<file path="config.mk">
export PLATFORM = ihp-sg13g2
export DESIGN_NAME = clock_mode_ctrl
export DESIGN_NICKNAME = d
export VERILOG_FILES = /design/src/rtl/clock_mode_ctrl_pkg.sv /design/src/rtl/clock_mode_ctrl_key_debounce.sv /design/src/rtl/clock_mode_ctrl.sv
export SDC_FILE = /design/constraint.sdc
export NUM_CORES = 1
export LEC_CHECK = 0
export BUFFER_PORTS_ARGS = -buffer_cell sg13g2_buf_1
export CORE_MARGIN = 17
export CORE_UTILIZATION = 58
export CTS_CLUSTER_SIZE = 8
export DETAILED_ROUTE_END_ITERATION = 10
export PLACE_DENSITY = 0.92
export SETUP_SLACK_MARGIN = 0.15
export SLEW_MARGIN = 0
export SYNTH_ARGS = -nofsm -noshare
export SYNTH_HDL_FRONTEND = slang
export SYNTH_SLANG_ARGS = --single-unit
</file>
<file path="constraint.sdc">
create_clock -name clk -period 1.97 [get_ports clk]
set_input_delay 0.197 -clock clk [delete_from_list [all_inputs] [get_ports clk]]
set_output_delay 0.197 -clock clk [all_outputs]
set_load 0.005 [all_outputs]
</file>
<file path="src/rtl/clock_mode_ctrl_pkg.sv">
// Shared definitions for the BCD clock user-interface controller:
// mode state encoding, field one-hot masks, BCD limits and BCD helpers.
package clock_mode_ctrl_pkg;

    typedef enum logic [2:0] {
        ST_RUN      = 3'd0,
        ST_SET_HOUR = 3'd1,
        ST_SET_MIN  = 3'd2,
        ST_SET_SEC  = 3'd3,
        ST_ALM_HOUR = 3'd4,
        ST_ALM_MIN  = 3'd5
    } state_e;

    localparam logic [2:0] FLD_HOUR = 3'b100;
    localparam logic [2:0] FLD_MIN  = 3'b010;
    localparam logic [2:0] FLD_SEC  = 3'b001;
    localparam logic [2:0] FLD_NONE = 3'b000;

    localparam logic [7:0] BCD_HOUR_MAX = 8'h23;
    localparam logic [7:0] BCD_MIN_MAX  = 8'h59;

    // Width of the shared buzzer down-counter (holds 30 s at 12 MHz).
    localparam int unsigned BEEP_CNT_W = 29;

    // Two-digit BCD increment that wraps to 00 after reaching max.
    function automatic logic [7:0] bcd_inc_wrap(input logic [7:0] val, input logic [7:0] max);
        logic [7:0] res;
        if (val == max) begin
            res = 8'h00;
        end else if (val[3:0] == 4'h9) begin
            res = {val[7:4] + 4'h1, 4'h0};
        end else begin
            res = {val[7:4], val[3:0] + 4'h1};
        end
        return res;
    endfunction

endpackage

</file>
<file path="src/rtl/clock_mode_ctrl_key_debounce.sv">
// Key debouncer: 2-flop synchronizer, stability counter, debounced level,
// one-cycle press pulse on the debounced 1->0 edge.
module key_debounce #(
    parameter int unsigned DEB_CYCLES = 240000
) (
    input  logic clk,
    input  logic rst_n,
    input  logic key_n,
    output logic held,
    output logic press
);

    localparam int unsigned CW = $clog2(DEB_CYCLES + 1);

    logic          sync1_q;
    logic          sync2_q;
    logic          level_q;
    logic          level_d;
    logic          level_dly_q;
    logic [CW-1:0] cnt_q;
    logic [CW-1:0] cnt_d;
    logic          press_q;

    // Count consecutive cycles the synchronized key disagrees with the debounced level.
    always_comb begin
        level_d = level_q;
        cnt_d   = {CW{1'b0}};
        if (sync2_q == level_q) begin
            cnt_d = {CW{1'b0}};
        end else if (cnt_q == CW'(DEB_CYCLES - 1)) begin
            level_d = sync2_q;
            cnt_d   = {CW{1'b0}};
        end else begin
            cnt_d = cnt_q + {{(CW-1){1'b0}}, 1'b1};
        end
    end

    // Synchronizer, debounce state and registered press detection.
    always_ff @(posedge clk or negedge rst_n) begin
        if (!rst_n) begin
            sync1_q     <= 1'b1;
            sync2_q     <= 1'b1;
            level_q     <= 1'b1;
            level_dly_q <= 1'b1;
            cnt_q       <= {CW{1'b0}};
            press_q     <= 1'b0;
        end else begin
            sync1_q     <= key_n;
            sync2_q     <= sync1_q;
            level_q     <= level_d;
            level_dly_q <= level_q;
            cnt_q       <= cnt_d;
            press_q     <= level_dly_q & ~level_q;
        end
    end

    assign held  = ~level_q;
    assign press = press_q;

endmodule

</file>
<file path="src/rtl/clock_mode_ctrl.sv">
// Front-panel mode controller for the BCD clock: mode FSM, generator
// freeze/adjust, alarm edit and arming, alarm buzzer and hourly chime.
module clock_mode_ctrl
    import clock_mode_ctrl_pkg::*;
#(
    parameter int unsigned DEB_CYCLES   = 240000,
    parameter int unsigned ALARM_CYCLES = 360000000,
    parameter int unsigned CHIME_CYCLES = 6000000,
    parameter logic [23:0] ALARM_RST    = 24'h070000
) (
    input  logic        clk,
    input  logic        rst_n,
    input  logic        key_mode_n,
    input  logic        key_adj_n,
    input  logic [23:0] time_in,
    input  logic        hour_flag,
    output logic        en,
    output logic [2:0]  control,
    output logic [23:0] alarm_time,
    output logic        alarm_on,
    output logic        disp_sel,
    output logic [2:0]  blink_mask,
    output logic        beep
);

    logic mode_held_s;
    logic mode_press_s;
    logic adj_held_s;
    logic adj_press_s;

    state_e                 state_q,      state_d;
    logic [23:0]            alarm_time_q, alarm_time_d;
    logic                   alarm_on_q,   alarm_on_d;
    logic [BEEP_CNT_W-1:0]  beep_cnt_q,   beep_cnt_d;
    logic                   beep_q,       beep_d;
    logic                   en_q,         en_d;
    logic [2:0]             control_q,    control_d;
    logic                   disp_sel_q,   disp_sel_d;
    logic [2:0]             blink_mask_q, blink_mask_d;
    logic                   match_q;
    logic                   match_prev_q;
    logic                   chime_q;

    logic in_set_s;
    logic match_now_s;
    logic match_rise_s;
    logic beeping_s;
    logic key_ev_s;

    key_debounce #(.DEB_CYCLES(DEB_CYCLES)) u_deb_mode (
        .clk   (clk),
        .rst_n (rst_n),
        .key_n (key_mode_n),
        .held  (mode_held_s),
        .press (mode_press_s)
    );

    key_debounce #(.DEB_CYCLES(DEB_CYCLES)) u_deb_adj (
        .clk   (clk),
        .rst_n (rst_n),
        .key_n (key_adj_n),
        .held  (adj_held_s),
        .press (adj_press_s)
    );

    // Alarm match level, its rising edge, and key-event summary.
    always_comb begin
        in_set_s     = (state_q == ST_SET_HOUR) || (state_q == ST_SET_MIN) || (state_q == ST_SET_SEC);
        match_now_s  = alarm_on_q && !in_set_s &&
                       (time_in[23:8] == alarm_time_q[23:8]) && (time_in[7:0] == 8'h00);
        match_rise_s = match_q && !match_prev_q && !in_set_s;
        beeping_s    = (beep_cnt_q != {BEEP_CNT_W{1'b0}});
        key_ev_s     = mode_press_s || adj_press_s;
    end

    // Mode FSM next state, alarm edit and arming; presses during a beep only silence it.
    always_comb begin
        state_d      = state_q;
        alarm_time_d = alarm_time_q;
        alarm_on_d   = alarm_on_q;
        if (beeping_s && key_ev_s) begin
            state_d = state_q;
        end else if (mode_press_s) begin
            case (state_q)
                ST_RUN:      state_d = ST_SET_HOUR;
                ST_SET_HOUR: state_d = ST_SET_MIN;
                ST_SET_MIN:  state_d = ST_SET_SEC;
                ST_SET_SEC:  state_d = ST_ALM_HOUR;
                ST_ALM_HOUR: state_d = ST_ALM_MIN;
                ST_ALM_MIN:  state_d = ST_RUN;
                default:     state_d = ST_RUN;
            endcase
        end else if (adj_press_s) begin
            case (state_q)
                ST_RUN:      alarm_on_d = ~alarm_on_q;
                ST_ALM_HOUR: alarm_time_d[23:16] = bcd_inc_wrap(alarm_time_q[23:16], BCD_HOUR_MAX);
                ST_ALM_MIN:  alarm_time_d[15:8]  = bcd_inc_wrap(alarm_time_q[15:8], BCD_MIN_MAX);
                default:     alarm_on_d = alarm_on_q;
            endcase
        end else begin
            state_d = state_q;
        end
    end

    // Buzzer counter: alarm load beats key silence beats chime load beats countdown.
    always_comb begin
        beep_cnt_d = beep_cnt_q;
        if (match_rise_s) begin
            beep_cnt_d = BEEP_CNT_W'(ALARM_CYCLES);
        end else if (beeping_s && key_ev_s) begin
            beep_cnt_d = {BEEP_CNT_W{1'b0}};
        end else if (chime_q && !beeping_s) begin
            beep_cnt_d = BEEP_CNT_W'(CHIME_CYCLES);
        end else if (beeping_s) begin
            beep_cnt_d = beep_cnt_q - {{(BEEP_CNT_W-1){1'b0}}, 1'b1};
        end else begin
            beep_cnt_d = beep_cnt_q;
        end
        beep_d = (beep_cnt_d != {BEEP_CNT_W{1'b0}});
    end

    // Generator and display controls decoded from the current mode and adj hold.
    always_comb begin
        en_d         = 1'b1;
        control_d    = 3'b111;
        disp_sel_d   = 1'b0;
        blink_mask_d = FLD_NONE;
        case (state_q)
            ST_RUN: begin
                en_d = 1'b1;
            end
            ST_SET_HOUR: begin
                en_d         = adj_held_s;
                control_d    = adj_held_s ? ~FLD_HOUR : 3'b111;
                blink_mask_d = FLD_HOUR;
            end
            ST_SET_MIN: begin
                en_d         = adj_held_s;
                control_d    = adj_held_s ? ~FLD_MIN : 3'b111;
                blink_mask_d = FLD_MIN;
            end
            ST_SET_SEC: begin
                en_d         = adj_held_s;
                control_d    = adj_held_s ? ~FLD_SEC : 3'b111;
                blink_mask_d = FLD_SEC;
            end
            ST_ALM_HOUR: begin
                disp_sel_d   = 1'b1;
                blink_mask_d = FLD_HOUR;
            end
            ST_ALM_MIN: begin
                disp_sel_d   = 1'b1;
                blink_mask_d = FLD_MIN;
            end
            default: begin
                en_d = 1'b1;
            end
        endcase
    end

    // State, alarm, buzzer and registered output updates.
    always_ff @(posedge clk or negedge rst_n) begin
        if (!rst_n) begin
            state_q      <= ST_RUN;
            alarm_time_q <= ALARM_RST;
            alarm_on_q   <= 1'b0;
            beep_cnt_q   <= {BEEP_CNT_W{1'b0}};
            beep_q       <= 1'b0;
            en_q         <= 1'b1;
            control_q    <= 3'b111;
            disp_sel_q   <= 1'b0;
            blink_mask_q <= FLD_NONE;
            chime_q      <= 1'b0;
        end else begin
            state_q      <= state_d;
            alarm_time_q <= alarm_time_d;
            alarm_on_q   <= alarm_on_d;
            beep_cnt_q   <= beep_cnt_d;
            beep_q       <= beep_d;
            en_q         <= en_d;
            control_q    <= control_d;
            disp_sel_q   <= disp_sel_d;
            blink_mask_q <= blink_mask_d;
            chime_q      <= hour_flag && (state_q == ST_RUN);
        end
    end

    // Match edge detector; held clear while setting the time.
    always_ff @(posedge clk or negedge rst_n) begin
        if (!rst_n) begin
            match_q      <= 1'b0;
            match_prev_q <= 1'b0;
        end else if (in_set_s) begin
            match_q      <= 1'b0;
            match_prev_q <= 1'b0;
        end else begin
            match_q      <= match_now_s;
            match_prev_q <= match_q;
        end
    end

    assign en         = en_q;
    assign control    = control_q;
    assign alarm_time = alarm_time_q;
    assign alarm_on   = alarm_on_q;
    assign disp_sel   = disp_sel_q;
    assign blink_mask = blink_mask_q;
    assign beep       = beep_q;

endmodule

</file>
# [Word level (Yosys, flattened, before mapping)]
# Cells that the tools add are included.
[totals] latch_bits=0 ff_bits=107 mem_count=0 output_inout_bits=34 rom_bits=0 ram_bits=0
[op_classes] addsub=7 mul=0 n_bitwise=9 reduce_logical=32 mux=22 n_shift=0 n_lt_le_gt_ge=0 eq_ne=14 div=0
[ops] cell="29-bit 2-to-1 mux" count=4
[ops] cell="18-bit 2-to-1 mux" count=4
[ops] cell="29-bit nonzero test" count=2
[ops] cell="18-bit by 1-bit adder with 18-bit output (second input constant)" count=2
[ops] cell="18-bit equality test (second input constant)" count=2
[ops] cell="8-bit 2-to-1 mux" count=4
[ops] cell="29-bit by 1-bit subtractor with 29-bit output (second input constant)" count=1
[ops] cell="3-bit case mux with 3 select lines" count=2
[ops] cell="4-bit by 1-bit adder with 4-bit output (second input constant)" count=4
[ops] cell="16-bit equality test" count=1
[ops] cell="3-bit case mux with 5 select lines" count=1
[ops] cell="4-bit AND reduction" count=3
[ops] cell="5-bit AND reduction" count=2
[ops] cell="4-bit equality test (second input constant)" count=2
[ops] cell="8-bit by 6-bit equality test with 1-bit output (second input constant)" count=1
[ops] cell="8-bit by 7-bit equality test with 1-bit output (second input constant)" count=1
[ops] cell="1-bit logical AND" count=8
[ops] cell="8-bit logical NOT" count=1
[ops] cell="1-bit NOT" count=7
[ops] cell="3-bit by 2-bit equality test with 1-bit output (second input constant)" count=2
[ops] cell="3-bit equality test (second input constant)" count=2
[ops] cell="2-bit AND reduction" count=3
[ops] cell="2-bit OR reduction" count=3
[ops] cell="1-bit 2-to-1 mux" count=5
[ops] cell="10 further kinds" count=17

# [Depth between registers and ports, before layout]
# Gate-level depths: netlist of run 1.
[logic_depth] depth_word=8 depth_mapped=12 depth_no_buf=7

# [By module]
# Synthesis of run 1 repeated with hierarchy kept, for this count alone.
[unflattened] hier_cells=547 hier_area_um2=9757.8
[modules_own_cells] mod="clock_mode_ctrl" instances=1 seq_area_each_um2=2988.3 cells_each=343 area_per_inst_um2=5791.6
[modules_own_cells] mod="key_debounce" instances=2 seq_area_each_um2=1126.7 cells_each=102 area_per_inst_um2=1983.1

# [Least setup slack after synthesis of run 1]
# Ideal clock, no wire load.
[synth_timing] path_kind="register to register" startpoint="register beep_cnt_q[0]" endpoint="register alarm_time_q[15] (netlist: alarm_time[15])" setup_slack_ns=0.220 stages_incl_launch_ff=13 setup_ns=0.124 t_arrival_ns=1.626 cell_sequence="dfrbpq_1 -> buf_16 -> or4_1 -> buf_4 -> nor3_2 -> buf_8 -> and4_1 -> buf_8 -> nand4_1 -> buf_4 -> nor3_2 -> nand4_1 -> xnor2_1"
[synth_between] elab_chain_cells=4
[synth_lines] item="start, declared" line="clock_mode_ctrl.sv:34" source="logic [BEEP_CNT_W-1:0] beep_cnt_q, beep_cnt_d;"
[synth_lines] item="start signal, assigned" line="clock_mode_ctrl.sv:167" source="beep_cnt_q <= {BEEP_CNT_W{1'b0}};"
[synth_lines] item="start signal, assigned" line="clock_mode_ctrl.sv:178" source="beep_cnt_q <= beep_cnt_d;"
[synth_lines] item="29-bit nonzero test" line="clock_mode_ctrl.sv:72" source="beeping_s = (beep_cnt_q != {BEEP_CNT_W{1'b0}});"
[synth_lines] item="1-bit logical AND" line="clock_mode_ctrl.sv:81" source="if (beeping_s && key_ev_s) begin"
[synth_lines] item="1-bit NOT (no source line)"
[synth_lines] item="5-bit AND reduction (no source line)"
[synth_lines] item="end signal, assigned" line="clock_mode_ctrl.sv:176" source="alarm_time_q <= alarm_time_d;"
[synth_lines] item="end, declared" line="clock_mode_ctrl.sv:32" source="logic [23:0] alarm_time_q, alarm_time_d;"
# Every way passes these cells.
# A chain may end at the register's enable or synchronous reset.

# [Worst setup path in the final report of run 1]
[layout_timing] startpoint="register beep_cnt_q[0]" endpoint="register beep_q (netlist: beep)"
[layout_between] elab_chain_cells=7
[layout_lines] item="branches (longest 4 deep; another with 29-bit by 1-bit subtractor with 29-bit output)"
[layout_lines] item="29-bit 2-to-1 mux (*)" line="clock_mode_ctrl.sv:110" source="end else if (beeping_s && key_ev_s) begin"
[layout_lines] item="29-bit 2-to-1 mux (*)" line="clock_mode_ctrl.sv:108" source="if (match_rise_s) begin"
[layout_lines] item="29-bit nonzero test (*)" line="clock_mode_ctrl.sv:119" source="beep_d = (beep_cnt_d != {BEEP_CNT_W{1'b0}});"
[layout_lines] item="via beep_d" line="clock_mode_ctrl.sv:35" source="logic beep_q, beep_d;"
[layout_lines] item="end signal, assigned" line="clock_mode_ctrl.sv:179" source="beep_q <= beep_d;"
[layout_lines] item="end, declared" line="clock_mode_ctrl.sv:35"
# Mark *: on every way through the listed nets, which the timed path passes.

==> results of run 1 <==
[through the flow]
stage | cells | instance area (um^2)
final | 633 | 10510
after global routing | 633 | 10510
after CTS | 627 | 10450
after detailed placement | 603 | 10000
after global placement | 603 | 10000
after floorplan | 563 | 9827
[per-layer routing]
metal | vias to the layer above | share of wire, % | track usage, %
Metal4 | 2 | 4.3 | 0.3232
Metal1 | 2092 | - | -
Metal3 | 167 | 41 | 12.42
Metal5 | - | 0.037 | 0
Metal2 | 1860 | 54 | 22.85
[layout make-up]
type                    instances  area, um^2
fillers                       729        5597
inverters                      23       125.2
flip-flops and latches        107        5242
repair buffers                 93       704.0
tie cells                       8       58.06
multi-input cells             380        3961
clock inverters                 5       27.22
clock buffers                  17       391.9
[layout by cell type (no fill, tap or decap), types with 12 or more instances in the layout]
cell,instances
nand3_1,25
nand4_1,18
and2_1,12
nor2_1,62
buf_1,88
nor2b_1,14
nand2_1,34
a21oi_1,20
nor3_1,18
dfrbpq_1,107
xnor2_1,44
buf_8,16
xor2_1,32
o21ai_1,29
inv_1,28
nor4_1,17
[flip-flops by register name, indices dropped and copies added (netlist names), 3 cells and up]
register,flops
state_q,3
beep_cnt_q,29
blink_mask,3
u_deb_mode.cnt_q,18
control,3
alarm_time,16
u_deb_adj.cnt_q,18
[final timing paths]
path                                 endpoint  cells after the start
max reg2reg                              beep                      8
max in group asynchronous      beep_cnt_q[11]                      3
max                                      beep                      8
min in group asynchronous             match_q                      1
min reg2reg                u_deb_mode.sync2_q                      0
min                                   chime_q                      2
[cells by family after synthesis]
group,count (synthesis),share of synthesized area (%)
compound gates,59,5.846
xor+xnor,76,11.28
buf+inv,68,5.791
flops,107,53.62
mux,3,0.5568
other cells,1,0.07424
simple gates,242,22.83
[report_power, final]
part	total [uW]	switching, uW	internal [uW]
Sequential	3090	63.4	3030
Clock	1120	501	621
Combinational	203	119	83.7
[timing repair]
action / CTS / global route
hold endpoints to repair: 2 / 0
hold buffers: 2 / 0
setup buffers: 0 / 6
setup endpoints to repair: 0 / 10
==> key figures, run 1 <==
Status
  • Run status: finished with violations
  • Failing checks: max-fanout violations

Synthesis
  • Post-synthesis sequential area ratio: 53.62%
  • Synth Flop Type: dfrbpq_1
  • Synth top area cells: dfrbpq_1 54%, xnor2_1 6.5%, xor2_1 4.8%
  • Post-synth top area share: 53.62%
  • Post-Syn Instances: 556
  • Synth top cells by count: 107 x dfrbpq_1, 62 x nor2_1, 44 x xnor2_1
  • Synth area leader: dfrbpq_1
  • Count leader, synth: dfrbpq_1
  • Count of warnings emitted by yosys: 1
  • Seq cells post-synth: around 110
  • Mean Syn Cell Area: between 15 and 20 um^2
  • Post-Syn Area: just under 10,000 um^2
  • Post-synth cell types: 33

Finish
  • Final nets: between 600 and 700
  • Area overhead of the layout relative to synthesis: 7.498%
  • Layout cell share with drive strength beyond 1: ~4.1%
  • Finished Core Util: 65.25%
  • Ant. Diodes: 0

Die
  • DIE AREA: ~27,000 um^2
  • Die Y: roughly 160 um
  • Num ports: between 60 and 70
  • Core area: between 15,000 and 20,000 um^2
  • Initial Utilization: 60.70%
  • Chip width: ~160 um
  • Row count: 33
  • # Taps: 0

Clock network
  • TritonCTS clock tree: done
  • Worst-path clk slew: roughly 0.04 ns
  • Clk sinks: around 110
  • Cts bufs inserted: 17
  • H-tree lvl count: 4
  • CTS root buffer: buf_4
  • Worst skew pair latency: 0.34 ns
  • Max Buffers Root-to-Sink: 2
  • Post-CTS Resized: 0

Timing
  • Final setup margin: between 0.15 and 0.2 ns
  • Tightest Pin Transition: approximately 0.32 ns
  • Fin. Hold Viols: 0
  • Fmax: between 500 and 600 MHz
  • Fin crit share: 90.65%
  • Slew headroom: 87.32%
  • Hold WS: between 0.02 and 0.025 ns
  • Min Tclk post-route: between 1.5 and 2 ns
  • Clock skew: slightly above 0.003 ns
  • Setup TNS Final: 0 ns
  • RSZ-0062 raised after global routing: true
  • Final setup fails: 0
  • Max-fanout violation count: 1
  • Max-slew violations: 0

Detailed routing
  • Routed WL: 16,270 um
  • Post-route ant nets: 0
  • Vias/cell: around 6.5
  • Metal2 wire length: 8855 um
  • Metal3 Wirelength: 6713 um
  • Avg WL per Cell: about 26 um
  • Vias: 4,121
  • DRC viols: 0
  • TritonRoute pass-1 iters: 4
  • WL Metal4: roughly 700 um
  • Initial drt markers: just under 300

Worst setup path
  • Critical path capture point type: flop
  • Crit. Startpoint: beep_cnt_q[0]
  • Worst Setup Start Kind: flop
  • Worst Path Max Fanout: 8
  • Critical path's most frequent cell: nand4_1
  • Kind of critical path: reg -> reg
  • Worst reg-to-reg setup slack: about 0.18 ns
  • Worst reg2reg startpoint: beep_cnt_q[0]
  • Buffers plus inverters on the worst setup path: 1
  • Slowest cell on crit path: or4_1
  • Critical path's top delay family: simple AND/OR/NAND/NOR gates
  • CP arrival: between 1.5 and 2 ns
  • Critical path cell sequence: or4_1, nor3_2, buf_1, nand4_1, xor2_1, nand3_1, a221oi_1, nand4_1
  • CP max stage delay: about 0.32 ns
  • Required @ worst endpoint: between 2 and 2.5 ns

GRT
  • Total gr overflow: 0
  • GRT Overall Usage: under 10%
  • Global-route wire length before repair: around 27,000 um
  • Initial antenna violation count: 0
  • Vias in the first global route: about 4.2k
  • Pin count of the biggest net entering global routing: 17

Pwr
  • Peak VDD IR: 4.839 mV
  • Leakage: between 0.4 and 0.5 uW
  • Pwr Total: between 4000 and 5000 uW
  • PwrDens: roughly 420 nW/um^2

Job
  • Max_cap viols: 0

Placed design
  • Post-DP HPWL: 12,460 um
  • Placer Congestion: between 0.5 and 0.6
  • Worst slack, placed: between 0.2 and 0.25 ns
  • # port buffers: 54

Min path
  • Hold WC Path Type: in -> reg
  • HP Start: hour_flag
No activity file was read; power rests on OpenSTA's default activity.
==> run 2, diff against run 1 <==
--- a/config.mk
+++ b/config.mk
@@ -5,12 +5,13 @@
 export SDC_FILE = /design/constraint.sdc
 export NUM_CORES = 1
 export LEC_CHECK = 0
+export ABC_AREA = 1
 export BUFFER_PORTS_ARGS = -buffer_cell sg13g2_buf_1
 export CORE_MARGIN = 17
 export CORE_UTILIZATION = 58
 export CTS_CLUSTER_SIZE = 8
 export DETAILED_ROUTE_END_ITERATION = 10
-export PLACE_DENSITY = 0.92
+export PLACE_DENSITY = 0.93
 export SETUP_SLACK_MARGIN = 0.15
 export SLEW_MARGIN = 0
 export SYNTH_ARGS = -nofsm -noshare
==> key figures, run 2 <==
Status
  • Run status: finished with violations
  • Failing checks: max-fanout violations

Detailed routing
  • TritonRoute pass-1 iters: 5 (+1)
  • DRC viols: 0 (unchanged)
  • Vias: 4,842 (+17%)
  • Avg WL per Cell: 25.19 um (-2.0%)
  • Initial drt markers: 373 (+26%)
  • Routed WL: 19,390 um (+19%)
  • Vias/cell: 6.288 (-3.4%)
  • Post-route ant nets: 0 (unchanged)

Worst setup path
  • Required @ worst endpoint: 2.20 ns (+0.02 ns)
  • Worst reg2reg startpoint: beep_cnt_q[0]
  • Kind of critical path: reg -> reg
  • RR Endpoint: beep
  • R2R cell count: 16 (+8)
  • Worst reg-to-reg setup slack: 0.12 ns (-0.07 ns)
  • CP arrival: 2.08 ns (+0.09 ns)
  • CP endpoint: beep
  • Critical path capture point type: flop
  • Worst Setup Start Kind: flop
  • Crit. Startpoint: beep_cnt_q[0]
  • Worst Path Max Fanout: 3 (-5)

Die
  • Initial Utilization: 60.12% (-0.58 points)
  • DIE AREA: 26,480 um^2 (-1.3%)
  • Die Y: 162.7 um (-0.67%)
  • Core area: 15,990 um^2 (-0.74%)
  • Row count: 33 (unchanged)
  • Num ports: 63 (unchanged)
  • # Taps: 0 (unchanged)
  • Chip width: 162.7 um (-0.67%)

Timing
  • Final setup margin: 0.1155 ns (-0.06870 ns)
  • Fin crit share: 94.14% (+3.5 points)
  • Hold WS: 0.02654 ns (+0.001711 ns)
  • Final setup fails: 0 (unchanged)
  • Min Tclk post-route: 1.855 ns (+0.06870 ns)
  • Max-slew violations: 0 (unchanged)
  • Tightest Pin Transition: 0.3191 ns (+0.001198 ns)
  • Fmax: 539.2 MHz (-3.7%)
  • Max-fanout violation count: 1 (unchanged)
  • Slew headroom: 87.27% (about the same)
  • Clock skew: 0.004196 ns (+0.001178 ns)
  • RSZ-0062 raised after global routing: true
  • Setup TNS Final: 0 ns (unchanged)
  • Fin. Hold Viols: 0 (unchanged)

Synthesis
  • Post-synth cell types: 31 (-6.1%)
  • Synth Flop Type: dfrbpq_1
  • Synth top cells by count: 107 x dfrbpq_1, 91 x nand2_1, 90 x nor2_1
  • Mean Syn Cell Area: 15.48 um^2 (-12%)
  • Synth top area cells: dfrbpq_1 55%, nand2_1 6.9%, nor2_1 6.8%
  • Post-synth top area share: 54.54% (+0.92 points)
  • Count of warnings emitted by yosys: 1 (unchanged)
  • Post-synthesis sequential area ratio: 54.54% (+0.92 points)
  • Seq cells post-synth: 107 (unchanged)
  • Post-Syn Area: 9611 um^2 (-1.7%)
  • Count leader, synth: dfrbpq_1
  • Synth area leader: dfrbpq_1
  • Post-Syn Instances: 621 (+12%)

Finish
  • Most frequent cells in the layout: 125 x buf_1, 102 x dfrbpq_1, 86 x inv_1
  • Commonest non-fill, non-tap cell in the layout: buf_1
  • Finished Core Util: 70.37% (+5.1 points)
  • Number of flip-flops in the largest register: 29 (unchanged)
  • Reg with most FFs: beep_cnt_q
  • Fill count: 676 (-7.3%)
  • Ant. Diodes: 0 (unchanged)
  • Sequential cell area: 5251 um^2 (+0.17%)
  • Area of the multi-input gates: 3928 um^2 (-0.82%)
  • Final nets: 796 (+21%)
  • Largest regs: beep_cnt_q: 29 flops, u_deb_adj.cnt_q: 18 flops, u_deb_mode.cnt_q: 18 flops
  • Area overhead of the layout relative to synthesis: 17.05%
  • Layout cell share with drive strength beyond 1: 17.01% (+13 points)

Pwr
  • Leakage: 0.3697 uW (-10%)
  • Net switching power figure: 721.1 uW (+5.4%)
  • PwrDens: 397.7 nW/um^2 (-5.4%)
  • Sw frac: 16.12% (+0.64 points)
  • Logic pwr share: 6.0% (+1.4 points)
  • Peak VDD IR: 6.077 mV (+26%)
  • Pint: 3752 uW (+0.49%)
  • Sequential group share of total power: 68.7% (-1.3 points)
  • Clock power share: 25.3% (about the same)

Clock network
  • Worst-path clk slew: 0.04 ns (about the same)
  • Max Buffers Root-to-Sink: 2 (unchanged)
  • Clk sinks: 107 (unchanged)
  • CTS root buffer: buf_4
  • Cts bufs inserted: 17 (unchanged)
  • H-tree lvl count: 4 (unchanged)
  • Worst skew pair latency: 0.34 ns (about the same)
  • TritonCTS clock tree: done

GRT
  • Total gr overflow: 0 (unchanged)
  • Initial antenna violation count: 0 (unchanged)
  • GRT Overall Usage: 9.079% (+0.48 points)
  • Global-route wire length before repair: 27,860 um (+4.9%)
  • Vias in the first global route: 4,383 (+4.6%)
  • Pin count of the biggest net entering global routing: 17 (unchanged)

Job
  • Max_cap viols: 0 (unchanged)

Placed design
  • # port buffers: 54 (unchanged)
  • Placer Congestion: 0.4501 (-22%)
  • Post-DP HPWL: 12,990 um (+4.2%)
  • Worst slack, placed: -0.06873 ns (-0.2833 ns)

Min path
  • Hold WC Path Type: in -> reg
[run 2: changes by cell type after synthesis, sizes merged, moves of 26 or more]
cell and change:
nor2 +33, buf -26, xnor2 -28, inv +65, nor3 +34, nand2 +65
[run 2: how the worst min path moves through the flow]
stage / slack (ns) / end / depth (start not counted) / start
floorplan: 0.18 / u_deb_adj.sync2_q / 0 / u_deb_adj.sync1_q
global placement: 0.19 / u_deb_adj.sync2_q / 0 / u_deb_adj.sync1_q
detailed placement: 0.18 / u_deb_mode.sync2_q / 0 / u_deb_mode.sync1_q
CTS: 0.02 / chime_q / 2 / hour_flag
global route: 0.01 / chime_q / 2 / hour_flag
finish: 0.03 / chime_q / 2 / hour_flag
[run 2: power groups by stage]
stage,clock network [uW],logic (uW),registers (uW)
final,1130,270,3070
after global routing,1230,298,3080
after CTS,1140,225,3060
after detailed placement,0,216,3090
after global placement,0,205,3090
after floorplan,0,136,3080
[run 2: kinds of logic after synthesis]
group	after synthesis	synth area share, %
and+or+nand+nor	324	28.64
DFF	107	54.54
buffers and inverters	107	6.985
AOI/OAI and AO/OA	55	5.645
xor gates and xnor gates	26	3.927
muxes	1	0.1888
other	1	0.07551
[run 2: area by class of cell]
cell class	count	share of cell area, %
inverter	88	4.435
clock inverter	5	0.2419
timing repair buffer	139	9.726
clock buffer	17	3.484
multi-input combinational	406	34.92
sequential	107	46.68
tie	8	0.5161
[run 2: critical path: stages (launching register included)]
cell and delay (ns):
dfrbpq_2 0.19, nor2_2 0.06, nand4_1 0.16, nor3_2 0.14
buf_2 0.12, nand3_1 0.11, nor2_2 0.12, buf_1 0.14
nand2_2 0.10, nor2b_2 0.08, o21ai_1 0.10, nand2_1 0.09
nand2_1 0.09, nor2_2 0.08, nand2_2 0.06, nor2_2 0.05
nand2_1 0.04
[run 2: per-layer routing]
layer / wire (um) / track usage, %
Metal5: 58 / 0
Metal4: 1397 / 0.3633
Metal3: 6112 / 11.02
Metal2: 11830 / 26.90
[run 2: repair_timing]
action                                  CTS  global route
gates resized for setup                  20            66
pin swaps                                 8            28
endpoints found under the setup margin    9            24
endpoints found under the hold margin     2             0
hold buffers                              2             0
setup buffers                             9            39
[run 2: through the flow]
step	std cells	total power, uW	area, um^2
final	770	4474	11250
after CTS	731	4427	10710
after global placement	698	3294	10120
after detailed placement	698	3310	10120
after floorplan	628	3221	9662
after global routing	770	4600	11250
